$ cat config.mk
export PLATFORM = asap7
export DESIGN_NAME = clk_div_multi
export DESIGN_NICKNAME = d
export VERILOG_FILES = /design/src/rtl/clk_div_multi.sv
export SDC_FILE = /design/constraint.sdc
export NUM_CORES = 1
export LEC_CHECK = 0
export BUFFER_PORTS_ARGS = -buffer_cell BUFx2_ASAP7_75t_R
export CORE_AREA = 1 1 27.6 27.8
export CORNER = BC
export DETAILED_ROUTE_END_ITERATION = 6
export DIE_AREA = 0 0 28.6 28.8
export PLACE_DENSITY_LB_ADDON = 0.1
export SLEW_MARGIN = 30
export SYNTH_ARGS = -nofsm -noshare
export SYNTH_HDL_FRONTEND = slang
export SYNTH_SLANG_ARGS = --single-unit
export TNS_END_PERCENT = 100
$ cat constraint.sdc
# times in ps, capacitances in fF
create_clock -name clk -period 350 [get_ports clk]
set_clock_uncertainty 10 [all_clocks]
set_input_delay 70 -clock clk [delete_from_list [all_inputs] [get_ports clk]]
set_output_delay 70 -clock clk [all_outputs]
set_load 0.5 [all_outputs]
$ cat src/rtl/clk_div_multi.sv
// ---------------------------------------------------------------------------
// clk_div_multi
//
// Bank of N_CH independent programmable clock dividers sharing one clock.
// Each channel counts enabled cycles up to its active divisor. At that point
// it emits a one-cycle tick and toggles its square-wave output, so:
//   - tick period    = act_div + 1 cycles
//   - clk_out period = 2 * (act_div + 1) cycles, 50% duty
//
// A divisor written while a channel is running goes to a shadow register.
// It takes effect at the channel's next terminal count, so the output never
// glitches mid-period. A divisor written while the channel is disabled takes
// effect on the next cycle.
//
// Ports
//   clk       in   sole clock, everything updates on its rising edge
//   rst       in   synchronous active-high reset, highest priority
//   en        in   [N_CH]  per-channel count enable
//   sync_clr  in   phase-align pulse: restarts every channel from zero
//   cfg_we    in   single-cycle divisor write strobe
//   cfg_ch    in   [4]     channel targeted by cfg_we (>= N_CH is ignored)
//   cfg_div   in   [CNT_W] divisor value carried by cfg_we
//   clk_out   out  [N_CH]  registered square wave per channel
//   tick      out  [N_CH]  registered terminal-count pulse per channel
//   cfg_pend  out  [N_CH]  channel holds a written, not yet applied divisor
// ---------------------------------------------------------------------------
module clk_div_multi #(
    parameter int N_CH        = 4,
    parameter int CNT_W       = 32,
    parameter int DEFAULT_DIV = 1_579_993
) (
    input  logic             clk,
    input  logic             rst,
    input  logic [N_CH-1:0]  en,
    input  logic             sync_clr,
    input  logic             cfg_we,
    input  logic [3:0]       cfg_ch,
    input  logic [CNT_W-1:0] cfg_div,
    output logic [N_CH-1:0]  clk_out,
    output logic [N_CH-1:0]  tick,
    output logic [N_CH-1:0]  cfg_pend
);

    localparam logic [CNT_W-1:0] RESET_DIV = CNT_W'(DEFAULT_DIV);

    for (genvar i = 0; i < N_CH; i++) begin : g_ch
        logic [CNT_W-1:0] cnt;
        logic [CNT_W-1:0] act_div;
        logic [CNT_W-1:0] pend_div;
        logic             pend;
        logic             out_q;
        logic             tick_q;
        logic             wr;
        logic             term;

        // cfg_ch is only four bits and i < N_CH, so an index at or beyond
        // N_CH never matches any channel and the write is dropped.
        assign wr = cfg_we && (cfg_ch == 4'(i));

        // The comparison is >= rather than ==. If a retune lowers the divisor
        // below the running count, the channel still terminates on its next
        // enabled cycle instead of wrapping through the full counter range.
        assign term = en[i] && (cnt >= act_div);

        // Channel state. The config write is placed last in the block so its
        // nonblocking assignments take precedence over the clear and terminal
        // actions in the same cycle. As a result:
        //   - A write that coincides with a terminal count lands in the shadow
        //     register after the old shadow value has been applied, and pend
        //     stays set.
        //   - A write that coincides with sync_clr is applied after the clear.
        always_ff @(posedge clk) begin
            if (rst) begin
                cnt      <= '0;
                act_div  <= RESET_DIV;
                pend_div <= RESET_DIV;
                pend     <= 1'b0;
                out_q    <= 1'b0;
                tick_q   <= 1'b0;
            end else begin
                if (sync_clr) begin
                    cnt    <= '0;
                    out_q  <= 1'b0;
                    tick_q <= 1'b0;
                    if (pend) begin
                        act_div <= pend_div;
                    end
                    pend <= 1'b0;
                end else if (term) begin
                    cnt    <= '0;
                    out_q  <= ~out_q;
                    tick_q <= 1'b1;
                    if (pend) begin
                        act_div <= pend_div;
                        pend    <= 1'b0;
                    end
                end else begin
                    tick_q <= 1'b0;
                    if (en[i]) begin
                        cnt <= cnt + CNT_W'(1);
                    end
                end

                if (wr) begin
                    if (en[i]) begin
                        pend_div <= cfg_div;
                        pend     <= 1'b1;
                    end else begin
                        act_div <= cfg_div;
                        pend    <= 1'b0;
                    end
                end
            end
        end

        assign clk_out[i]  = out_q;
        assign tick[i]     = tick_q;
        assign cfg_pend[i] = pend;
    end

endmodule

**Word level (Yosys, flattened, before mapping)**

Cells that the tools add are included.

- Add/subtract/negate cells: 4
- Order comparisons: 4
- Eq/ne operators: 3
- Multiplexer cells: 40
- Bitwise gates (word level): 4
- Reductions and logical operators: 22

Operators by type and width:

| operator | number |
|---|---|
| 2-to-1 mux 32 bit | 20 |
| adder 32 x 1 -> 32 bit (second input constant) | 4 |
| greater-or-equal comparator 32 bit | 4 |
| 2-to-1 mux 1 bit | 20 |
| nonzero test 3 bit | 4 |
| OR reduction 3 bit | 4 |
| equality test 4 x 2 -> 1 bit (second input constant) | 2 |
| logical AND 1 bit | 8 |
| AND reduction 2 bit | 4 |
| equality test 4 x 1 -> 1 bit (second input constant) | 1 |
| zero test 4 bit | 1 |
| NOT 1 bit | 4 |
| OR reduction 2 bit | 1 |

- Register bits: 396
- Input port bits: 44
- Output and inout port bits: 12
- Logic and storage cells: 101

**Longest topological paths before layout**

Gate-level depths: netlist of run 1.

- Word-level depth: 6
- Gate-level depth with buffers: 12
- Depth with buffers taken out: 8

**Worst setup path after synthesis of run 1**

No wires, ideal clock.

- Path type: input to register
- From: in en[1]
- To: reg g_ch[1].cnt[31]
- Setup time: 15.3 ps
- Data arrival time: 313.4 ps
- Required time: 324.7 ps
- Path slack: 11.3 ps
- Stages: 9
- Path buffers: 1
- Cell sequence: INVx1 -> OR5x1 -> OR5x1 -> OR5x1 -> BUFx6f -> OR4x2 -> OR5x1 -> XNOR2x1 -> NOR2x2

- Longest elaborated chain between the ends: 2

RTL lines:

| item | RTL line | text |
|---|---|---|
| start, declared | 34 | `input logic [N_CH-1:0] en,` |
| logical AND 1 bit | 63 | `assign term = en[i] && (cnt >= act_div);` |
| OR reduction 3 bit (no source line) | -- |  |
| end signal, assigned | 100 | `cnt <= cnt + CNT_W'(1);` |
| end, declared | 47 | `logic [CNT_W-1:0] cnt;` |

Parallel ways exist; a longest one is shown, timed or not.
A chain may end at the register's enable or synchronous reset.

**Final worst setup path of run 1**

- From: reg g_ch[1].cnt[10]
- To: reg g_ch[1].act_div[25]

- Longest elaborated chain between the ends: 6

RTL lines:

| item | RTL line | text |
|---|---|---|
| greater-or-equal comparator 32 bit * | 63 |  |
| logical AND 1 bit * | 63 |  |
| 2-to-1 mux 32 bit * | 89 | `end else if (term) begin` |
| 2-to-1 mux 32 bit * | 81 | `if (sync_clr) begin` |
| 2-to-1 mux 32 bit | 105 | `if (en[i]) begin` |
| 2-to-1 mux 32 bit * | 104 | `if (wr) begin` |
| end signal, assigned | 86 | `act_div <= pend_div;` |
| end signal, assigned | 94 | `act_div <= pend_div;` |
| end signal, assigned | 109 | `act_div <= cfg_div;` |
| end, declared | 48 | `logic [CNT_W-1:0] act_div;` |

Every way passes the cells marked *; elsewhere a longest branch is shown, timed or not.

==> metrics.md, run 1 <==
| Metric | Value |
|---|---|
| Seq pwr share | `52.2%` |
| Antenna diode count | `0` |
| Least-Margin Pin Slew | `between 100 and 150 ps` |
| Nets | `approximately 2400` |
| Register area share after synthesis | `roughly 37%` |
| Final Max Slew Viols | `0` |
| VDD IR-drop max | `about 6.4 mV` |
| Cell-internal power | `approximately 2.6 mW` |
| Sw Pwr | `0.755 mW` |
| Die W | `roughly 29 um` |
| Pwr/cell area | `slightly above 10000 mW/mm2` |
| Async S/R FF share, synth | `0%` |
| Post-synth net total | `approximately 2400` |
| Ratio of cells with drive above 1 in the final layout | `about a third` |
| Post-DP HPWL | `~4700 um` |
| Max Fclk | `between 3000 and 4000 MHz` |
| Top FF cell, synth | `DFFHQNx1` |
| Max Cap Viol | `0` |
| Total Wirelength | `~6800 um` |
| Routed vias | `~21000` |
| CTS Buffer Depth | `3` |
| M4 WL post-DR | `about 470 um` |
| Setup_tns | `0 ps` |
| Area of the core | `approximately 700 um2` |
| GR Overflow Total | `0` |
| Die height | `28.8 um` |
| Comb pwr share | `just over 5%` |
| M2 WL | `between 2000 and 3000 um` |
| Crit-path most repeated cell | `OA211x2` |
| CP peak stage delay | `~54 ps` |
| Syn Area/Cell | `~0.13 um2` |
| M3 wire length | `around 3400 um` |
| First-pass GRT wire length | `approximately 10000 um` |
| Post-synth top cells | `DFFHQNx1, NAND2x1, INVx1` |
| R2r setup slk | `about 38 ps` |
| Post-layout min period | `roughly 310 ps` |
| Resized Gates After CTS | `0` |
| GP Congestion | `roughly 0.56` |
| Tcrit/Tclk final | `around 89%` |
| FP Rows | `roughly 100` |
| Synth cell types | `41` |
| Clock share of power | `42.6%` |
| Slew headroom | `a little over half` |
| # setup viols final | `0` |
| Worst-skew pair later-pin latency | `74 ps` |
| Layout area overhead | `4.57%` |
| Count leader, synth | `DFFHQNx1` |
| Worst Hold Depth | `2` |
| IO Pins | `56` |
| Hold EP | `g_ch[3].pend_div[19]$_SDFFE_PP1P_` |
| Hold Fails Final Rpt | `0` |
| Initial DRT Pass Iterations | `4` |
| RSZ-0062 raised after global routing | `no` |
| Largest area contributor in the netlist | `DFFHQNx1` |
| Filler instances | `roughly 3500` |
| Synthesized area | `~310 um2` |
| Htree depth | `1` |
| Die area | `824 um2` |
| Residual DRC | `0` |
| Crit path kind | `reg2reg` |
| Critical Path AT | `around 370 ps` |
| Crit path launch type | `flop` |
| Drt wl/cell | `2.59 um` |
| Yosys top cell area share | `between 30% and 40%` |
| Worst Setup SP | `g_ch[1].cnt[10]$_SDFFE_PP0P_` |
| Slowest cell on the critical path | `DFFHQNx1` |
| CTS tree | `built` |
| Register-to-Register Path Depth | `9` |
| Hold crit path type | `in2reg` |
| Post-route cell area | `roughly 330 um2` |
| Vias per cell | `approximately 8.0` |
| Hold Buf Count CTS | `0` |
| Initial DRC Count | `between 500 and 600` |
| Clk root buf | `BUFx8` |
| Leak | `221 nW` |
| #FFs+latches synth | `a little under 400` |
| Initial Util | `between 40 and 50%` |
| Synth warn | `1` |
| Reg2reg end | `g_ch[1].act_div[25]$_SDFF_PP0_` |
| Clock transition at path regs | `between 10 and 15 ps` |
| R2R Path Start | `g_ch[1].cnt[10]$_SDFFE_PP0P_` |
| Number of global-route vias before repair | `between 15000 and 20000` |
| CP cell instances | `XNOR2x2 > AND2x2 > OA211x2 > OA21x2 > OA211x2 > OR4x1 > OAI21x1 > BUFx6f > AOI211x1` |
| CP required | `407 ps` |
| Largest net degree at the start of global routing | `89` |
| Net Sw Frac | `~23%` |
| Port buffer count | `55` |
| Top cells by area, synth | `DFFHQNx1, OA211x2, XNOR2x2, NAND2x1, AO21x1` |
| Crit end category | `flop` |
| Placed cell areas | `319 um2` |
| Status | `finished, final reports clean` |
| Postcts setup bufs | `0` |
| Cells after Synth | `2397` |
| CP max FO | `18` |
| Number of routed nets with antenna violations | `0` |
| GRT Total Usage | `9.60%` |
| Worst Hold Launch | `rst` |
| Num CTS Buffers | `23` |
| Clock Sinks | `~400` |
==> registers in the layout, summed over array words and instances (netlist names) <==
register / count
g_ch.pend_div: 128
g_ch.out_q: 4
g_ch.tick_q: 4
g_ch.cnt: 128
g_ch.act_div: 128
g_ch.pend: 4
==> layout make-up <==
cell class | instances | area [um2] | area share, %
tap | 246 | 7.17 | 2.18
sequential | 396 | 115 | 35.1
multi-input combinational | 1596 | 176 | 53.5
clock inverter | 2 | 0.219 | 0.0664
inverter | 219 | 9.59 | 2.91
timing repair buffer | 121 | 10.8 | 3.29
clock buffer | 39 | 9.78 | 2.97
==> layer usage <==
layer / track usage [%] / vias up
M7: 0 / -
M5: 1.19 / 2
M6: 0 / 0
M2: 23.4 / 11900
M4: 1.68 / 72
M1: - / 8226
M3: 20.1 / 885
==> worst max-delay path by stage <==
stage | endpoint | slack (ps)
6_report | g_ch[1].act_div[25]$_SDFF_PP0_ | 38
5_1_grt | g_ch[1].act_div[25]$_SDFF_PP0_ | 30
4_1_cts | g_ch[1].act_div[4]$_SDFF_PP1_ | 40
3_5_place_dp | g_ch[1].cnt[31]$_SDFFE_PP0P_ | 17
3_3_place_gp | g_ch[1].cnt[31]$_SDFFE_PP0P_ | 17
2_1_floorplan | g_ch[1].cnt[31]$_SDFFE_PP0P_ | 11
==> cells by family (layout without fill, tap and decap cells) <==
group | count (synthesis) | in the layout | share of synthesized area [%]
DFF | 396 | 396 | 36.7
buffers and inverters | 405 | 381 | 7.37
AOI/OAI and AO/OA | 610 | 610 | 22.7
and+or+nand+nor | 807 | 807 | 24.2
xor gates and xnor gates | 165 | 165 | 8.41
adders and majority gates | 14 | 14 | 0.583
==> per-stage QoR <==
| step | worst slack [ps] | std cells | hold slack (ps) | power [mW] | utilization [%] |
|---|---|---|---|---|---|
| global placement | 17.4 | 2578 | 34.5 | 1.96 | 45.4 |
| finish | 38.3 | 2619 | 17.5 | 3.32 | 46.8 |
| floorplan | 11.3 | 2397 | 30.7 | 1.91 | - |
| detailed placement | 17.4 | 2578 | 34.3 | 1.96 | 45.4 |
| CTS | 39.9 | 2619 | 12.2 | 3.34 | 46.8 |
| global route | 29.6 | 2619 | 12.5 | 3.39 | 46.8 |
==> power groups by stage <==
stage | Sequential [mW] | Combinational [mW] | Clock, mW
after global placement | 1.79 | 0.170 | 0
final | 1.73 | 0.171 | 1.42
after detailed placement | 1.79 | 0.171 | 0
after CTS | 1.74 | 0.171 | 1.43
after global routing | 1.73 | 0.179 | 1.48
after floorplan | 1.79 | 0.121 | 0
==> cell usage in the layout (no fill, tap or decap), types with 4 or more instances in the layout <==
cell type | Yosys | routed
DFFHQNx1 | 396 | 396
NAND2x1 | 240 | 240
INVx1 | 219 | 218
OA211x2 | 213 | 213
AO21x1 | 182 | 182
XNOR2x2 | 150 | 150
OR3x1 | 108 | 108
OR2x2 | 84 | 84
NOR2x1 | 84 | 84
AND2x2 | 76 | 76
BUFx2 | 185 | 59
AND3x1 | 56 | 56
AO221x1 | 52 | 52
BUFx3 | 0 | 49
NOR3x1 | 44 | 44
AND4x1 | 40 | 40
OAI21x1 | 40 | 40
AO22x1 | 38 | 38
OR4x1 | 33 | 33
AOI211x1 | 22 | 22
OR5x1 | 20 | 20
BUFx16f | 0 | 20
BUFx6f | 1 | 18
MAJx2 | 14 | 14
OA21x2 | 14 | 14
XOR2x2 | 14 | 14
OA22x2 | 13 | 13
OA221x2 | 11 | 11
OR3x4 | 8 | 8
BUFx4f | 0 | 6
OAI22x1 | 5 | 5
AO32x1 | 5 | 5
AOI21x1 | 4 | 4
AOI22x1 | 4 | 4
OA31x2 | 4 | 4
AND4x2 | 4 | 4
==> worst max-delay path: cells and delay by family, from the launching register on <==
| family | cells | cell delay [ps] |
|---|---|---|
| and+or+nand+nor | 2 | 50 |
| xor gates and xnor gates | 1 | 29 |
| buffers and inverters | 1 | 28 |
| AOI/OAI and AO/OA | 5 | 125 |
| DFF | 1 | 54 |
Power figures use the tool's default switching activity.
==> inputs of run 2 (changes only) <==
--- a/config.mk
+++ b/config.mk
@@ -5,7 +5,7 @@
 export SDC_FILE = /design/constraint.sdc
 export NUM_CORES = 1
 export LEC_CHECK = 0
-export BUFFER_PORTS_ARGS = -buffer_cell BUFx2_ASAP7_75t_R
+export BUFFER_PORTS_ARGS = -buffer_cell BUFx4_ASAP7_75t_R
 export CORE_AREA = 1 1 27.6 27.8
 export CORNER = BC
 export DETAILED_ROUTE_END_ITERATION = 6
==> metrics.md, run 2 (synthesis results as in run 1) <==
| Metric | Value |
|---|---|
| Slowest cell on the critical path | `DFFHQNx1` |
| Largest regs | `g_ch.act_div (128), g_ch.cnt (128), g_ch.pend_div (128)` |
| VDD IR-drop max | `6.97 mV (+8.9%)` |
| Initial Util | `44.8% (unchanged)` |
| Die height | `28.8 um (unchanged)` |
| Status | `finished, final reports clean` |
| Die W | `28.6 um (unchanged)` |
| Num CTS Buffers | `22 (-4.3%)` |
| GP Congestion | `0.557 (-0.20%)` |
| Max Cap Viol | `0 (unchanged)` |
| Area of the core | `703 um2 (unchanged)` |
| Initial DRC Count | `564 (+5.2%)` |
| First-pass GRT wire length | `10300 um (about the same)` |
| Pwr/cell area | `10000 mW/mm2 (-0.33%)` |
| Crit path launch type | `flop` |
| Critical Path End | `g_ch[1].cnt[31]$_SDFFE_PP0P_` |
| IO Pins | `56 (unchanged)` |
| Post-layout min period | `312 ps (+0.724 ps)` |
| Nets | `2403 (+0.083%)` |
| Postcts setup bufs | `0 (unchanged)` |
| Hold Fails Final Rpt | `0 (unchanged)` |
| Initial DRT Pass Iterations | `4 (unchanged)` |
| Max Fclk | `3200 MHz (-0.23%)` |
| Setup_tns | `0 ps (unchanged)` |
| Slew headroom | `62.2% (+7.8 points)` |
| Worst-skew pair later-pin latency | `75 ps (about the same)` |
| Drt wl/cell | `2.58 um (-0.53%)` |
| Routed vias | `21000 (-0.42%)` |
| CP required | `402 ps (-5 ps)` |
| FP Rows | `98 (unchanged)` |
| Total Wirelength | `6770 um (-0.46%)` |
| Crit end category | `flop` |
| RSZ-0062 raised after global routing | `no` |
| M4 WL post-DR | `399 um (-16%)` |
| GR Overflow Total | `0 (unchanged)` |
| CTS tree | `built` |
| Htree depth | `1 (unchanged)` |
| CP max FO | `4 (-14)` |
| Antenna diode count | `0 (unchanged)` |
| Largest net degree at the start of global routing | `63 (-29%)` |
| GRT Total Usage | `9.61% (about the same)` |
| Number of routed nets with antenna violations | `0 (unchanged)` |
| Worst Setup SP | `g_ch[1].cnt[2]$_SDFFE_PP0P_` |
| CP peak stage delay | `43 ps (-11 ps)` |
| Hold crit path type | `in2reg` |
| # setup viols final | `0 (unchanged)` |
| Vias per cell | `8.00 (-0.50%)` |
| Clock Sinks | `396 (unchanged)` |
| Die area | `824 um2 (unchanged)` |
| R2R Path Start | `g_ch[1].cnt[2]$_SDFFE_PP0P_` |
| Hold Buf Count CTS | `0 (unchanged)` |
| Number of global-route vias before repair | `19400 (+1.1%)` |
| Commonest non-fill, non-tap cells in the layout | `DFFHQNx1, NAND2x1, INVx1, OA211x2, AO21x1` |
| M2 WL | `2820 um (+0.93%)` |
| PnR Total Power | `3.33 mW (+0.21%)` |
| Critical Path AT | `364 ps (-5 ps)` |
| Clk root buf | `BUFx8` |
| Crit path kind | `reg2reg` |
| CTS Buffer Depth | `3 (unchanged)` |
| Crit-path most repeated cell | `OR5x1` |
| Tcrit/Tclk final | `89.3% (+0.21 points)` |
| Register-to-Register Path Depth | `8 (-1)` |
| Post-DP HPWL | `4740 um (about the same)` |
| Leak | `223 nW (+0.90%)` |
| Clock transition at path regs | `15 ps (about the same)` |
| Layout area overhead | `5.14%` |
| R2r setup slk | `38 ps (about the same)` |
| CP cell instances | `OR2x2 > OR5x1 > OR5x1 > OR5x1 > OR4x2 > OR5x1 > XNOR2x1 > NOR2x2` |
| Commonest non-fill, non-tap cell in the layout | `DFFHQNx1` |
| Residual DRC | `0 (unchanged)` |
| Least-Margin Pin Slew | `121 ps (-25.0 ps)` |
| Resized Gates After CTS | `0 (unchanged)` |
| Port buffer count | `55 (unchanged)` |
| M3 wire length | `3440 um (+0.64%)` |
| Reg2reg end | `g_ch[1].cnt[31]$_SDFFE_PP0P_` |
| Ratio of cells with drive above 1 in the final layout | `32.8% (+0.057 points)` |
| Final Max Slew Viols | `0 (unchanged)` |
run 2: cell types whose count changed in the layout (fill, tap and decap cells not counted), sizes merged:
cell	delta
BUF	-2
INV	+4
run 2: worst min-delay path by stage:
stage,start,endpoint,cells past startpoint
2_1_floorplan,g_ch[1].act_div[2]$_SDFF_PP0_,g_ch[1].act_div[2]$_SDFF_PP0_,1
3_3_place_gp,g_ch[0].cnt[31]$_SDFFE_PP0P_,g_ch[0].cnt[31]$_SDFFE_PP0P_,1
3_5_place_dp,g_ch[2].pend_div[20]$_SDFFE_PP1P_,g_ch[2].pend_div[20]$_SDFFE_PP1P_,2
4_1_cts,cfg_div[27],g_ch[3].pend_div[27]$_SDFFE_PP0P_,2
5_1_grt,cfg_div[28],g_ch[1].pend_div[28]$_SDFFE_PP0P_,2
6_report,cfg_div[28],g_ch[3].pend_div[28]$_SDFFE_PP0P_,2
run 2: per-stage QoR:
stage	instance area, um2	util, %	hold slack, ps	std cells	worst slack (ps)
after global routing	331	47.1	15.1	2621	31.8
after global placement	321	45.7	34.2	2581	14.3
after CTS	331	47.1	14.5	2621	39.9
after floorplan	315	-	30.7	2397	11.3
final	331	47.1	19.8	2621	37.6
after detailed placement	321	45.7	34.5	2581	14.7
run 2: layout make-up:
| type | count | area (um2) |
|---|---|---|
| clock buffer | 34 | 9.54 |
| clock inverter | 6 | 0.467 |
| fill | 3577 | 372 |
| inverter | 219 | 9.59 |
| multi-input combinational | 1596 | 176 |
| sequential | 396 | 115 |
| tap | 246 | 7.17 |
| timing repair buffer | 124 | 12.6 |
run 2: power breakdown:
part	total, mW	internal, mW	switching, mW
Combinational	0.178	0.0693	0.109
Clock	1.42	0.777	0.639
Sequential	1.73	1.72	0.0114
Total	3.33	2.57	0.759
run 2: layer usage:
layer	global-route usage (%)	vias to the layer above	part of all wire [%]
M7	0	-	0
M6	0	0	0.015
M5	1.15	2	1.6
M4	1.59	63	5.9
M3	20.7	762	51
M2	22.9	11900	42
M1	-	8230	-
run 2: worst max-delay path: cells and delay by family, from the launching register on:
family / cells / cell delay [ps]
simple gates: 7 / 226
flops: 1 / 43
xor+xnor: 1 / 21
==> inputs of run 3 (changes only) <==
--- a/config.mk
+++ b/config.mk
@@ -8,9 +8,11 @@
 export BUFFER_PORTS_ARGS = -buffer_cell BUFx4_ASAP7_75t_R
 export CORE_AREA = 1 1 27.6 27.8
 export CORNER = BC
+export CTS_CLUSTER_DIAMETER = 30
 export DETAILED_ROUTE_END_ITERATION = 6
 export DIE_AREA = 0 0 28.6 28.8
 export PLACE_DENSITY_LB_ADDON = 0.1
+export RECOVER_POWER = 25
 export SLEW_MARGIN = 30
 export SYNTH_ARGS = -nofsm -noshare
 export SYNTH_HDL_FRONTEND = slang
==> metrics.md, run 3 (synthesis results as in run 1) <==
| Metric | Value |
|---|---|
| Initial DRT Pass Iterations | `4 (unchanged)` |
| Worst Setup SP | `g_ch[1].cnt[2]$_SDFFE_PP0P_` |
| Slowest cell on the critical path | `DFFHQNx1` |
| GR Overflow Total | `0 (unchanged)` |
| Clock transition at path regs | `15 ps (about the same)` |
| Register Area | `115 um2 (unchanged)` |
| Antenna diode count | `0 (unchanged)` |
| Largest net degree at the start of global routing | `63 (unchanged)` |
| First-pass GRT wire length | `10300 um (unchanged)` |
| R2R Path Start | `g_ch[1].cnt[2]$_SDFFE_PP0P_` |
| Commonest non-fill, non-tap cell in the layout | `DFFHQNx1` |
| Post-layout min period | `312 ps (-0.447 ps)` |
| IO Pins | `56 (unchanged)` |
| Post-DP HPWL | `4740 um (unchanged)` |
| Worst-skew pair later-pin latency | `75 ps (about the same)` |
| Setup ws final | `38.0 ps (+0.447 ps)` |
| Postcts setup bufs | `0 (unchanged)` |
| Multi-input gate area | `176 um2 (unchanged)` |
| Pwr/cell area | `10100 mW/mm2 (+0.17%)` |
| Max Cap Viol | `0 (unchanged)` |
| VDD IR-drop max | `6.95 mV (-0.16%)` |
| Ratio of cells with drive above 1 in the final layout | `32.8% (unchanged)` |
| Crit-path most repeated cell | `OR5x1` |
| Number of global-route vias before repair | `19400 (unchanged)` |
| GRT Total Usage | `9.61% (unchanged)` |
| CP required | `402 ps (about the same)` |
| Least-Margin Pin Slew | `121 ps (+0.276 ps)` |
| Nets | `2403 (unchanged)` |
| Status | `finished, final reports clean` |
| M3 wire length | `3440 um (about the same)` |
| Critical Path AT | `364 ps (about the same)` |
| Hold crit path type | `in2reg` |
| Layout area overhead | `5.01%` |
| Pre-CTS setup slack | `14.7 ps (unchanged)` |
| # setup viols final | `0 (unchanged)` |
| Critical Path End | `g_ch[1].cnt[31]$_SDFFE_PP0P_` |
| FP Rows | `98 (unchanged)` |
| Vias per cell | `7.99 (about the same)` |
| Number of routed nets with antenna violations | `0 (unchanged)` |
| CP peak stage delay | `43 ps (about the same)` |
| GP Congestion | `0.557 (unchanged)` |
| Hold Buf Count CTS | `0 (unchanged)` |
| M2 WL | `2820 um (about the same)` |
| Crit end category | `flop` |
| Htree depth | `1 (unchanged)` |
| R2r setup slk | `38 ps (about the same)` |
| Crit path kind | `reg2reg` |
| Slew headroom | `62.1% (-0.086 points)` |
| Setup_tns | `0 ps (unchanged)` |
| CP max FO | `4 (unchanged)` |
| Commonest non-fill, non-tap cells in the layout | `DFFHQNx1, NAND2x1, INVx1, OA211x2, AO21x1` |
| Residual DRC | `0 (unchanged)` |
| Die height | `28.8 um (unchanged)` |
| Clock Sinks | `396 (unchanged)` |
| Drt wl/cell | `2.58 um (about the same)` |
| M4 WL post-DR | `399 um (unchanged)` |
| RSZ-0062 raised after global routing | `no` |
| CTS Buffer Depth | `3 (unchanged)` |
| Port buffer count | `55 (unchanged)` |
| Die W | `28.6 um (unchanged)` |
| Num CTS Buffers | `22 (unchanged)` |
| Placed cell areas | `321 um2 (unchanged)` |
| Register-to-Register Path Depth | `8 (unchanged)` |
| Tcrit/Tclk final | `89.1% (-0.13 points)` |
| Initial DRC Count | `512 (-9.2%)` |
| Crit path launch type | `flop` |
| Routed vias | `21000 (-0.062%)` |
| Clk root buf | `BUFx8` |
| Area of the core | `703 um2 (unchanged)` |
| CTS tree | `built` |
| Post-route cell area | `331 um2 (-0.13%)` |
| Initial Util | `44.8% (unchanged)` |
| Total Wirelength | `6770 um (about the same)` |
| CP cell instances | `OR2x2 > OR5x1 > OR5x1 > OR5x1 > OR4x2 > OR5x1 > XNOR2x1 > NOR2x2` |
| Leak | `222 nW (-0.54%)` |
| Max Fclk | `3210 MHz (+0.14%)` |
| Resized Gates After CTS | `0 (unchanged)` |
| Final Max Slew Viols | `0 (unchanged)` |
| Filler instances | `3586 (+0.25%)` |
| Hold Fails Final Rpt | `0 (unchanged)` |
| Reg2reg end | `g_ch[1].cnt[31]$_SDFFE_PP0P_` |
| Largest regs | `g_ch.act_div (128), g_ch.cnt (128), g_ch.pend_div (128)` |
| Die area | `824 um2 (unchanged)` |
==> run 3: changes by cell type in the layout (fill, tap and decap cells not counted) <==
cell and delta:
BUFx2 +9, BUFx6f -5, BUFx3 -4
==> run 3: final cells by class <==
cell class	instances	area share, %
clock buffers	34	2.88
clock inverters	6	0.141
inverters	219	2.90
multi-input cells	1596	53.3
flip-flops and latches	396	34.9
well taps	246	2.17
repair buffers	124	3.69
==> run 3: metal layers <==
| layer | GRT usage [%] | vias to the layer above | part of all wire [%] |
|---|---|---|---|
| M7 | 0 | - | 0 |
| M2 | 22.9 | 11900 | 42 |
| M4 | 1.59 | 64 | 5.9 |
| M6 | 0 | 0 | 0.015 |
| M1 | - | 8230 | - |
| M5 | 1.15 | 2 | 1.6 |
| M3 | 20.7 | 765 | 51 |
==> run 3: worst max-delay path, delay by kind of cell, from the launching register on <==
family / cells / cell delay (ps)
xor+xnor: 1 / 21
flops: 1 / 43
simple gates: 7 / 226
==> run 3: worst min-delay path by stage <==
| stage | depth (start not counted) | startpoint | slack [ps] | to |
|---|---|---|---|---|
| floorplan | 1 | g_ch[1].act_div[2]$_SDFF_PP0_ | 31 | g_ch[1].act_div[2]$_SDFF_PP0_ |
| global placement | 1 | g_ch[0].cnt[31]$_SDFFE_PP0P_ | 34 | g_ch[0].cnt[31]$_SDFFE_PP0P_ |
| detailed placement | 2 | g_ch[2].pend_div[20]$_SDFFE_PP1P_ | 34 | g_ch[2].pend_div[20]$_SDFFE_PP1P_ |
| CTS | 2 | cfg_div[27] | 14 | g_ch[3].pend_div[27]$_SDFFE_PP0P_ |
| global route | 2 | cfg_div[28] | 15 | g_ch[1].pend_div[28]$_SDFFE_PP0P_ |
| finish | 2 | cfg_div[25] | 19 | g_ch[3].pend_div[25]$_SDFFE_PP0P_ |
==> run 3: power breakdown <==
group	internal [mW]	switching, mW
sequential	1.72	0.0114
clock	0.777	0.641
combinational	0.0691	0.108
total	2.57	0.761
==> run 3: through the flow <==
step	utilization [%]	hold WS (ps)	instances	power [mW]
2_1_floorplan	-	30.7	2397	1.91
4_1_cts	47.1	14.5	2621	3.34
6_report	47.0	19.1	2621	3.33
5_1_grt	47.0	15.1	2621	3.39
3_3_place_gp	45.7	34.2	2581	1.97
3_5_place_dp	45.7	34.5	2581	1.97
